[src/rtl/muldiv_ctrl.sv]
// ---------------------------------------------------------------------------
// muldiv_ctrl
//
// Iterative multiply/divide controller for the 5-stage pipeline. A MULT,
// MULTU, DIV or DIVU sitting in Execute is latched while the unit is idle.
// The unit then runs a shared WIDTH-step datapath:
//   - shift-add for multiplication
//   - restoring subtraction for division
// After the last step it applies the sign fixup and commits to HI/LO.
// While an operation is in flight, a new muldiv op or an MFHI/MFLO in
// Execute causes a stall request.
//
// Build option:
//   MULDIV_EARLY_OUT_EN - multiplications leave RUN as soon as the remaining
//                         multiplier bits are all zero. The accumulator is
//                         then realigned with one barrel shift in FIXUP.
//                         Division always runs the full WIDTH steps.
//
// Ports:
//   clk        pipeline clock
//   reset      synchronous, active-high reset
//   StartE     muldiv op occupies Execute
//   OpE        00 MULT, 01 MULTU, 10 DIV, 11 DIVU
//   SrcAE      rs value (multiplicand / dividend), already forwarded
//   SrcBE      rt value (multiplier / divisor), already forwarded
//   ReadHiLoE  MFHI or MFLO occupies Execute
//   StallMD    stall request to the hazard unit
//   Busy       an operation is in progress
//   Done       one-cycle pulse in the commit (FIXUP) cycle
//   HI, LO     architectural HI/LO registers
// ---------------------------------------------------------------------------
module muldiv_ctrl #(
  parameter int WIDTH = 32,
  parameter int CNTW  = 5
) (
  input  logic             clk,
  input  logic             reset,
  input  logic             StartE,
  input  logic [1:0]       OpE,
  input  logic [WIDTH-1:0] SrcAE,
  input  logic [WIDTH-1:0] SrcBE,
  input  logic             ReadHiLoE,
  output logic             StallMD,
  output logic             Busy,
  output logic             Done,
  output logic [WIDTH-1:0] HI,
  output logic [WIDTH-1:0] LO
);

  typedef enum logic [1:0] {
    IDLE  = 2'd0,
    RUN   = 2'd1,
    FIXUP = 2'd2
  } stateT;

  stateT            state;
  stateT            stateNext;
  logic [CNTW-1:0]  count;

  // Working accumulator.
  //   Multiply: {accHi, accLo} = {partial product, remaining multiplier}.
  //   Divide:   accHi = remainder, accLo = dividend/quotient.
  // operand holds the multiplicand or the divisor.
  logic [WIDTH-1:0] accHi;
  logic [WIDTH-1:0] accLo;
  logic [WIDTH-1:0] operand;
  logic [WIDTH-1:0] hiReg;
  logic [WIDTH-1:0] loReg;
  logic             isDiv;
  logic             negRes;
  logic             negRem;
  logic             divZero;

  // Operand decode: the datapath works on magnitudes, and the signs are
  // remembered for the fixup cycle. Only the sign of the dividend decides
  // the remainder sign.
  logic             opSigned;
  logic             opDiv;
  logic             signA;
  logic             signB;
  logic [WIDTH-1:0] magA;
  logic [WIDTH-1:0] magB;

  always_comb begin
    opSigned = ~OpE[0];
    opDiv    = OpE[1];
    signA    = opSigned & SrcAE[WIDTH-1];
    signB    = opSigned & SrcBE[WIDTH-1];
    magA     = signA ? -SrcAE : SrcAE;
    magB     = signB ? -SrcBE : SrcBE;
  end

  // One datapath step of each kind, computed every cycle.
  //
  // Multiply:
  //   The add keeps its carry (WIDTH+1 bits). The carry becomes the new MSB
  //   of accHi after the right shift.
  //
  // Divide:
  //   The shifted remainder can be WIDTH+1 bits wide. When the trial
  //   subtraction fits, the difference is always below the divisor, so
  //   WIDTH-bit arithmetic gives the kept value exactly.
  logic [WIDTH:0]   mulSum;
  logic [WIDTH:0]   remShift;
  logic             divFits;
  logic [WIDTH-1:0] mulHiNext;
  logic [WIDTH-1:0] mulLoNext;
  logic [WIDTH-1:0] divHiNext;
  logic [WIDTH-1:0] divLoNext;

  always_comb begin
    mulSum   = {1'b0, accHi} + {1'b0, operand};
    remShift = {accHi, accLo[WIDTH-1]};
    divFits  = (remShift >= {1'b0, operand});

    if (accLo[0]) begin
      mulHiNext = mulSum[WIDTH:1];
      mulLoNext = {mulSum[0], accLo[WIDTH-1:1]};
    end else begin
      mulHiNext = {1'b0, accHi[WIDTH-1:1]};
      mulLoNext = {accHi[0], accLo[WIDTH-1:1]};
    end

    divHiNext = divFits ? (remShift[WIDTH-1:0] - operand) : remShift[WIDTH-1:0];
    divLoNext = {accLo[WIDTH-2:0], divFits};
  end

  // RUN exit condition.
  //
  // Normally the exit is the last step. With early-out enabled, a multiply
  // also exits once the multiplier bits not yet consumed (the ones above the
  // bit used in this step) are all zero. No further add could happen, so
  // the remaining steps would only shift.
  logic lastStep;
  logic runExit;

`ifdef MULDIV_EARLY_OUT_EN
  logic [CNTW:0]    shAmt;
  logic [WIDTH-1:0] remainMask;
  logic             mulEarly;

  always_comb begin
    lastStep   = (count == CNTW'(WIDTH - 1));
    shAmt      = {1'b0, count} + (CNTW + 1)'(1);
    remainMask = {WIDTH{1'b1}} >> shAmt;
    mulEarly   = ~isDiv & (((accLo >> 1) & remainMask) == '0);
    runExit    = lastStep | mulEarly;
  end
`else
  always_comb begin
    lastStep = (count == CNTW'(WIDTH - 1));
    runExit  = lastStep;
  end
`endif

  // Fixup and commit values.
  //
  // Multiply:
  //   The 2*WIDTH product is negated as a whole. After an early exit,
  //   count still holds the last step executed. The accumulator is short
  //   of WIDTH-1-count right shifts, and those are applied here.
  //
  // Divide:
  //   The quotient and the remainder are negated independently.
  //   For a zero divisor, the quotient is forced to all ones and its sign
  //   is left alone. The remainder then equals the dividend magnitude, so
  //   restoring its sign returns the dividend exactly as presented.
  logic [2*WIDTH-1:0] prodRaw;
  logic [2*WIDTH-1:0] prodFix;
  logic [WIDTH-1:0]   fixHi;
  logic [WIDTH-1:0]   fixLo;

`ifdef MULDIV_EARLY_OUT_EN
  logic [CNTW-1:0] alignShift;

  always_comb begin
    alignShift = CNTW'(WIDTH - 1) - count;
    prodRaw    = {accHi, accLo} >> alignShift;
  end
`else
  always_comb begin
    prodRaw = {accHi, accLo};
  end
`endif

  always_comb begin
    prodFix = negRes ? -prodRaw : prodRaw;
    fixHi   = prodFix[2*WIDTH-1:WIDTH];
    fixLo   = prodFix[WIDTH-1:0];
    if (isDiv) begin
      fixHi = negRem ? -accHi : accHi;
      if (divZero) begin
        fixLo = '1;
      end else begin
        fixLo = negRes ? -accLo : accLo;
      end
    end
  end

  // State register. Reset drops any operation in flight straight back to
  // IDLE.
  always_ff @(posedge clk) begin
    if (reset) begin
      state <= IDLE;
    end else begin
      state <= stateNext;
    end
  end

  // Next-state and status outputs.
  //
  // StallMD depends only on the registered state and two decode strobes.
  // Operand values never reach the hazard unit through this path, and an
  // op presented while idle is accepted without stalling.
  always_comb begin
    stateNext = state;
    case (state)
      IDLE:    if (StartE) stateNext = RUN;
      RUN:     if (runExit) stateNext = FIXUP;
      FIXUP:   stateNext = IDLE;
      default: stateNext = IDLE;
    endcase
    Busy    = (state != IDLE);
    Done    = (state == FIXUP);
    StallMD = Busy & (StartE | ReadHiLoE);
  end

  // Datapath and architectural registers.
  //
  // Operands are captured only in IDLE. A StartE seen while busy is being
  // stalled, so it is ignored here and is picked up again once the unit
  // is idle.
  //
  // HI/LO change only at the end of FIXUP. A reset clears them rather
  // than leaving a partial result behind.
  always_ff @(posedge clk) begin
    if (reset) begin
      count   <= '0;
      accHi   <= '0;
      accLo   <= '0;
      operand <= '0;
      isDiv   <= 1'b0;
      negRes  <= 1'b0;
      negRem  <= 1'b0;
      divZero <= 1'b0;
      hiReg   <= '0;
      loReg   <= '0;
    end else begin
      case (state)
        IDLE: begin
          if (StartE) begin
            count   <= '0;
            accHi   <= '0;
            isDiv   <= opDiv;
            negRes  <= signA ^ signB;
            negRem  <= signA;
            divZero <= opDiv & (SrcBE == '0);
            if (opDiv) begin
              accLo   <= magA;
              operand <= magB;
            end else begin
              accLo   <= magB;
              operand <= magA;
            end
          end
        end

        RUN: begin
          if (isDiv) begin
            accHi <= divHiNext;
            accLo <= divLoNext;
          end else begin
            accHi <= mulHiNext;
            accLo <= mulLoNext;
          end
          // count is held on exit so FIXUP knows how many steps ran.
          if (!runExit) begin
            count <= count + CNTW'(1);
          end
        end

        FIXUP: begin
          hiReg <= fixHi;
          loReg <= fixLo;
          count <= '0;
        end

        default: begin
          count <= '0;
        end
      endcase
    end
  end

  assign HI = hiReg;
  assign LO = loReg;

endmodule
[config.mk]
export PLATFORM = asap7
export DESIGN_NAME = muldiv_ctrl
export DESIGN_NICKNAME = d
export VERILOG_FILES = /design/src/rtl/muldiv_ctrl.sv
export SDC_FILE = /design/constraint.sdc
export NUM_CORES = 1
export LEC_CHECK = 0
export BUFFER_PORTS_ARGS = -buffer_cell BUFx2_ASAP7_75t_R
export CAP_MARGIN = 30
export CELL_PAD_IN_SITES_DETAIL_PLACEMENT = 1
export CELL_PAD_IN_SITES_GLOBAL_PLACEMENT = 2
export CORE_ASPECT_RATIO = 0.5
export CORE_MARGIN = 2
export CORE_UTILIZATION = 43
export CORNER = WC
export DETAILED_ROUTE_END_ITERATION = 7
export PLACE_DENSITY_LB_ADDON = 0.1
export SETUP_SLACK_MARGIN = 40.0
export SYNTH_ARGS = -nofsm -noshare
export SYNTH_HDL_FRONTEND = slang
export SYNTH_SLANG_ARGS = --single-unit
[constraint.sdc]
# times in ps, capacitances in fF
create_clock -name clk -period 1110 [get_ports clk]
set_input_delay 111 -clock clk [delete_from_list [all_inputs] [get_ports clk]]
set_output_delay 111 -clock clk [all_outputs]
set_load 10 [all_outputs]
After elaboration in Yosys (flattened, before gate mapping) --
Index checks and enable logic that the tools add are counted.
Word-level totals: input bits 70, word-level logic and storage cells 66, flip-flop bits (word level) 171
Operators by class: magnitude comparators 1, $add $sub $neg 8, eq/ne operators 6, bitwise gates (word level) 7, reduce and logical (&&, ||, !) cells 8, mux-type cells 25
Operator list (count):
- 2-to-1 mux 32 bit | 16
- negation 32 bit | 4
- one-hot mux 32 bit (2 select lines) | 2
- 2-to-1 mux 64 bit | 1
- negation 64 bit | 1
- adder 32 x 32 -> 33 bit | 1
- greater-or-equal comparator 33 x 32 -> 1 bit | 1
- logical NOT 32 bit | 1
- subtractor 32 bit | 1
- 2-to-1 mux 5 bit | 2
- one-hot mux 5 bit (2 select lines) | 1
- AND reduction 2 bit | 4
- != test 2 bit, second input constant | 3
- adder 5 x 1 -> 5 bit, second input constant | 1
- equality test 5 bit, second input constant | 1
- bitwise AND 1 bit | 4
- 2-to-1 mux 2 bit | 2
- one-hot mux 2 bit (2 select lines) | 1
- nonzero test 2 bit | 2
- equality test 2 x 1 -> 1 bit, second input constant | 1
- equality test 2 bit, second input constant | 1
- logical NOT 2 bit | 1
- NOT 1 bit | 1
- bitwise OR 1 bit | 1
- XOR 1 bit | 1

Depth between registers and ports, before layout --
Gate-level depths: netlist (run 1).
depth in word-level cells 6, gate-level depth with buffers 15

Worst setup path after synthesis (run 1) --
OpenSTA, ideal clock, no wires.
path kind input to register, start point input port SrcBE[4], end point register accLo[26], setup slack 334.7 ps, required time 1101.5 ps, library setup time 8.5 ps, stages 12, arrival 766.9 ps, cells stage by stage OR5x1 OR4x1 OR4x1 OR3x1 OR3x1 NAND2x1 XNOR2x2 OR2x2 OA211x2 OR3x1 OA211x2 BUFx2
On the way: word-level cells in the longest chain between the ends 5
Ends and longest elaborated chain:
- from (decl) | RTL line 41 | input logic [WIDTH-1:0] SrcBE,
- negation 32 bit | RTL line 90 | magB = signB ? -SrcBE : SrcBE;
- 2-to-1 mux 32 bit | RTL line 90
- 2-to-1 mux 32 bit | RTL line 258 | if (opDiv) begin
- 2-to-1 mux 32 bit | RTL line 251 | if (StartE) begin
- one-hot mux 32 bit (2 select lines) | RTL line 249 | case (state)
- to (signal assigned) | RTL line 259 | accLo <= magA;
- to (signal assigned) | RTL line 262 | accLo <= magB;
- to (signal assigned) | RTL line 271 | accLo <= divLoNext;
- to (decl) | RTL line 65 | logic [WIDTH-1:0] accLo;
Every way passes these cells. The select of a mux whose other input is x is not followed. A chain may end at the register's enable or synchronous reset.

Final worst setup path (run 1) --
start point register state[1], end point output port Done
On the way: word-level cells in the longest chain between the ends 1
Ends and longest elaborated chain:
- from (decl) | RTL line 56 | stateT state;
- from (signal assigned) | RTL line 206 | state <= stateNext;
- equality test 2 bit | RTL line 224 | Done = (state == FIXUP);
- to (decl) | RTL line 45 | output logic Done,
Every way passes these cells.

==> flow_metrics.tcl, run 1 <==
set metrics [dict create \
    yosysTopAreaCellShare_pct 18.8 \
    syn-num-nets 2359 \
    gr-usage-m4_pct 2.48 \
    syn_area_um2 265 \
    fin_crit_sh_pct 80.0 \
    grt_pass1_wl_um 11600 \
    r2r_slack_ps 245 \
    finalNonFillerCells 2401 \
    maxSlewHeadroom_pct 19.4 \
    hp-class "primary input to register" \
    tns_ps 0 \
    vias 21300 \
    synth-seq-cells 171 \
    min_to "count[1]" \
    die_w_um 39.1 \
    cts_resized 0 \
    synthTopCellsByArea "DFFHQNx1 (19%), XNOR2x2 (13%), BUFx2 (6.9%)" \
    finalHoldViolCount 0 \
    ios 137 \
    clk_pin_slew_worst_paths_ps 23 \
    cp.required_ps 999 \
    final_core_util_pct 45.1 \
    cp-start-kind "register" \
    wl_m3_um 3790 \
    core_area_um2 606 \
    fin_skew_ps 15.8 \
    drt-pass1-iter-count 4 \
    power.total_mw 0.582 \
    overflow 0 \
    syn_avg_cell_area_um2 0.116 \
    initial_core_util_pct 43.7 \
    rr_worst_depth 11 \
    wl_m2_um 3480 \
    die_height_um 21.5 \
    max_freq_ghz 1.13 \
    antenna_cells 0 \
    worst_pin_slew_ps 258 \
    die-area_um2 843 \
    routabilityCongestion 0.594 \
    yosysUniqueCellTypes 38 \
    whs_ps 61.3 \
    synthArstFlopShare_pct 0 \
    rsz0062_at_grt "no" \
    cts_buffers 17 \
    antenna_left 0 \
    power_density_nw_per_um2 2130 \
    drc 0 \
    post-cts-setup-buffers 0 \
    viasPerCell 8.88 \
    path_max_fanout 24 \
    cp.arrival_ps 777 \
    cts_tree "done" \
    hpwlAfterDp_um 6240 \
    initialDrtViolationCount 567 \
    drive_above_1_share_pct 44.9 \
    cts_buffer_depth 2 \
    wirelength_um 8080 \
    synth_fa_ha_area_share_pct 2.93 \
    rows 64 \
    layout.nets 2299 \
    root_buffer "BUFx8" \
    period_minus_slack_ps 888 \
    synth_compound_area_share_pct 28.5 \
    synth_comb_area_leader "compound AO/OA/AOI/OAI gates" \
    rr_endpoint "accHi[21]" \
    hold_depth 2 \
    grt_use_m3_pct 22.2 \
    wire_per_inst_um 3.36 \
    yosysTopAreaCell "DFFHQNx1" \
    grt_usage_pct 11.2 \
    synth.most_common_cell "BUFx2" \
    grt_pass1_vias 18800 \
    synthFlopType "DFFHQNx1" \
    cap_viol_max_count 0 \
    numClockSinks 171 \
    route.m4.wl_um 629 \
    busiest_layer "M2" \
    vdd_drop_max_mv 1.31 \
    worst-setup-path-type "register to primary output" \
    status "finished, final reports clean" \
    clk_latency_ps 124 \
    final-max-slew-violation-count 0 \
    r2r_start "accHi[8]" \
    critPathCaptureType "primary output" \
    synth-simple-area-share_pct 23.4 \
    leakage_nw 3590 \
    setup_viol 0 \
    dp.cells 2369 \
    synth-xor-area-share_pct 16.0 \
    synth_commonest_cells "BUFx2 (250), XNOR2x2 (215), INVx1 (205)" \
    grtUsagem2_pct 27.4 \
    synthCells 2287 \
    grt_max_degree 66 \
    hold_path.startpoint "reset" \
    holdBufCountCts 0 \
    synth_warnings 1 \
    syn_to_final_growth_pct 3.22 \
    synth_seq_area_share_pct 18.8 \
    h-tree-depth 4 \
    port_buffers 136 \
]
[per-stage QoR]
step | worst slack [ps] | cell area (um2)
CTS | 217 | 273
global route | 168 | 273
global placement | 273 | 264
detailed placement | 263 | 264
floorplan | 335 | 265
finish | 222 | 273
[registers in the layout, summed over array words and instances (netlist names), 2 cells and up]
signal	flops
HI	32
LO	32
accHi	32
accLo	32
count	5
operand	32
state	2
[placed cells by master, fill, tap and decap left out, drive strengths merged, types with 51 or more instances in the layout]
| cell type | instances |
|---|---|
| DFFHQN | 171 |
| OA21 | 109 |
| AND2 | 131 |
| BUF | 190 |
| MAJ | 56 |
| NAND2 | 149 |
| AND3 | 84 |
| AO21 | 175 |
| INV | 211 |
| XNOR2 | 215 |
| OR3 | 99 |
| OA211 | 138 |
| AO221 | 51 |
| OR2 | 71 |
| NOR2 | 52 |
[worst max path at each step]
stage,end,slack (ps),start
floorplan,accLo[26],335,SrcBE[4]
global placement,accHi[21],273,accHi[8]
detailed placement,accHi[21],263,accHi[8]
CTS,Done,217,state[1]
global route,Done,168,state[1]
finish,Done,222,state[1]
[critical path, cell delays in order (launching register included)]
cell	delay, ps
DFFHQNx1	158
INVx1	33
BUFx2	80
NAND2x1	143
INVx1	142
BUFx2	92
[cells by family after synthesis]
group,after synthesis
fa+ha+maj,58
flops,171
xor+xnor,264
simple gates,680
buf+inv,457
compound gates,657
[routing by layer]
layer | share of wire (%) | vias to the layer above
M7 | 0 | -
M6 | 0.074 | 0
M5 | 2.2 | 2
M4 | 7.8 | 164
M3 | 47 | 1169
M2 | 43 | 12200
M1 | - | 7791
[power breakdown]
group          leakage, nW  switching (mW)  total (mW)  internal (mW)
logic                 2980           0.110       0.233          0.120
registers              453          0.0211       0.177          0.155
clock network          158          0.0757       0.173         0.0971
total                 3590           0.207       0.582          0.372
[layout make-up]
cell class,count,area (um2)
fill,4107,332
timing repair buffer,171,12.7
multi-input combinational,1659,188
sequential,171,49.9
inverter,207,9.14
clock buffer,19,5.86
clock inverter,13,3.38
tap,161,4.69
(Power assumes the default switching activity.)
==> run 2, diff against run 1 <==
--- a/config.mk
+++ b/config.mk
@@ -11,7 +11,7 @@
 export CELL_PAD_IN_SITES_GLOBAL_PLACEMENT = 2
 export CORE_ASPECT_RATIO = 0.5
 export CORE_MARGIN = 2
-export CORE_UTILIZATION = 43
+export CORE_UTILIZATION = 36
 export CORNER = WC
 export DETAILED_ROUTE_END_ITERATION = 7
 export PLACE_DENSITY_LB_ADDON = 0.1
==> constraint.sdc (replaced) <==
# times in ps, capacitances in fF
create_clock -name clk -period 760 [get_ports clk]
set_input_delay 76 -clock clk [delete_from_list [all_inputs] [get_ports clk]]
set_output_delay 76 -clock clk [all_outputs]
set_load 10 [all_outputs]
==> flow_metrics.tcl, run 2 (synthesized netlist as in run 1, its figures left out) <==
set metrics [dict create \
    status "finished, final reports clean" \
    syn_to_final_growth_pct 7.56 \
    critPathCaptureType "register" \
    finalNonFillerCells 2542 \
    whs_ps 20.4 \
    routabilityCongestion 0.599 \
    clk_latency_ps 125 \
    antenna_cells 0 \
    die_height_um 23.2 \
    overflow 0 \
    worst-setup-path-type "register to register" \
    initialDrtViolationCount 545 \
    vdd_drop_max_mv 1.48 \
    worst_pin_slew_ps 225 \
    viasPerCell 8.55 \
    fin_crit_sh_pct 94.3 \
    cap_viol_max_count 0 \
    initial_core_util_pct 36.6 \
    hpwlAfterDp_um 7070 \
    die_w_um 42.4 \
    gr-usage-m4_pct 2.39 \
    core_area_um2 724 \
    wirelength_um 8840 \
    cp.required_ps 871 \
    setup_viol 0 \
    port_buffers 136 \
    multi_input_area_um2 188 \
    h-tree-depth 4 \
    final_area_um2 285 \
    cts_buffers 17 \
    leakage_nw 3840 \
    period_minus_slack_ps 717 \
    final-max-slew-violation-count 0 \
    tns_ps 0 \
    rsz0062_at_grt "yes" \
    drt-pass1-iter-count 4 \
    finalHoldViolCount 0 \
    clk_pin_slew_worst_paths_ps 26 \
    dp.cells 2492 \
    grtUsagem2_pct 26.1 \
    cts_buffer_depth 2 \
    layout.cells.most_common "BUFx2" \
    root_buffer "BUFx8" \
    grt_pass1_vias 19300 \
    maxSlewHeadroom_pct 29.6 \
    cp-start-kind "register" \
    cp.arrival_ps 828 \
    grt_max_degree 68 \
    fillCellCount 4555 \
    grt_pass1_wl_um 12500 \
    vias 21700 \
    hp-class "primary input to register" \
    most-common-layout-cells "BUFx2 (261), XNOR2x2 (215), INVx1 (199)" \
    die-area_um2 982 \
    numClockSinks 171 \
    ios 137 \
    max_freq_ghz 1.39 \
    drc 0 \
    holdBufCountCts 0 \
    power_density_nw_per_um2 3140 \
    busiest_layer "M2" \
    antenna_left 0 \
    drive_above_1_share_pct 48.4 \
    grt_usage_pct 10.5 \
    rows 70 \
    layout.nets 2425 \
    wire_per_inst_um 3.48 \
    fin_skew_ps 14.7 \
    grt_use_m3_pct 20.4 \
    path_max_fanout 3 \
    placed_area_um2 273 \
    register_area_um2 50.0 \
    cts_tree "done" \
]
## run 2: cell types whose count changed in the layout (fill, tap and decap cells not counted), sizes merged
cell     change
CKINVDC      -2
BUF        +130
INV          -2
## run 2: timing repair
item / in CTS / in global routing
gates resized for setup: 1 / 20
hold endpoints to repair: 0 / 0
setup endpoints to repair: 7 / 19
pin swaps: 3 / 13
setup buffers: 4 / 14
## run 2: metrics by stage
stage	worst slack (ps)	power, mW	utilization [%]
after floorplan	29.0	0.554	-
after global placement	29.6	0.614	37.7
after detailed placement	28.0	0.614	37.7
after CTS	39.7	0.892	39.1
after global routing	25.1	0.919	39.4
final	43.1	0.894	39.4
## run 2: layout make-up
| class | count | share of cell area, % |
|---|---|---|
| multi-input combinational | 1659 | 66.0 |
| sequential | 171 | 17.5 |
| timing repair buffer | 297 | 8.00 |
| inverter | 207 | 3.23 |
| clock buffer | 23 | 2.54 |
| tap | 176 | 1.80 |
| clock inverter | 9 | 0.891 |
## run 2: final timing paths
kind	start	to	slack, ps	cells past startpoint
worst max-delay path	operand[0]	accHi[27]	43	13
worst min-delay path	reset	count[2]	20	2
worst max register to register	operand[0]	accHi[27]	43	13
worst min register to register	HI[31]	HI[31]	94	2
## run 2: worst max-delay path, stage by stage (launching register included)
cell and delay [ps]:
DFFHQNx1 100, NOR2x2 30, FAx1 56, MAJx2 60, AOI211x1 40, OA211x2 75
OA21x2 45, AO21x2 43, AOI21x1 36, OA21x2 44, XNOR2x2 56, OR3x1 43
AO21x1 32, AO32x1 44
## run 2: power by group
group	total, mW	switching, mW	internal (mW)
clock network	0.280	0.109	0.170
logic	0.370	0.182	0.185
registers	0.244	0.0168	0.226
## run 2: layer usage
layer  routed length, um  up-vias
M1                     -     8043
M2                  3980    12500
M3                  4100      998
M4                   568      163
M5                   187        0
M6                     0        0
M7                     0        -
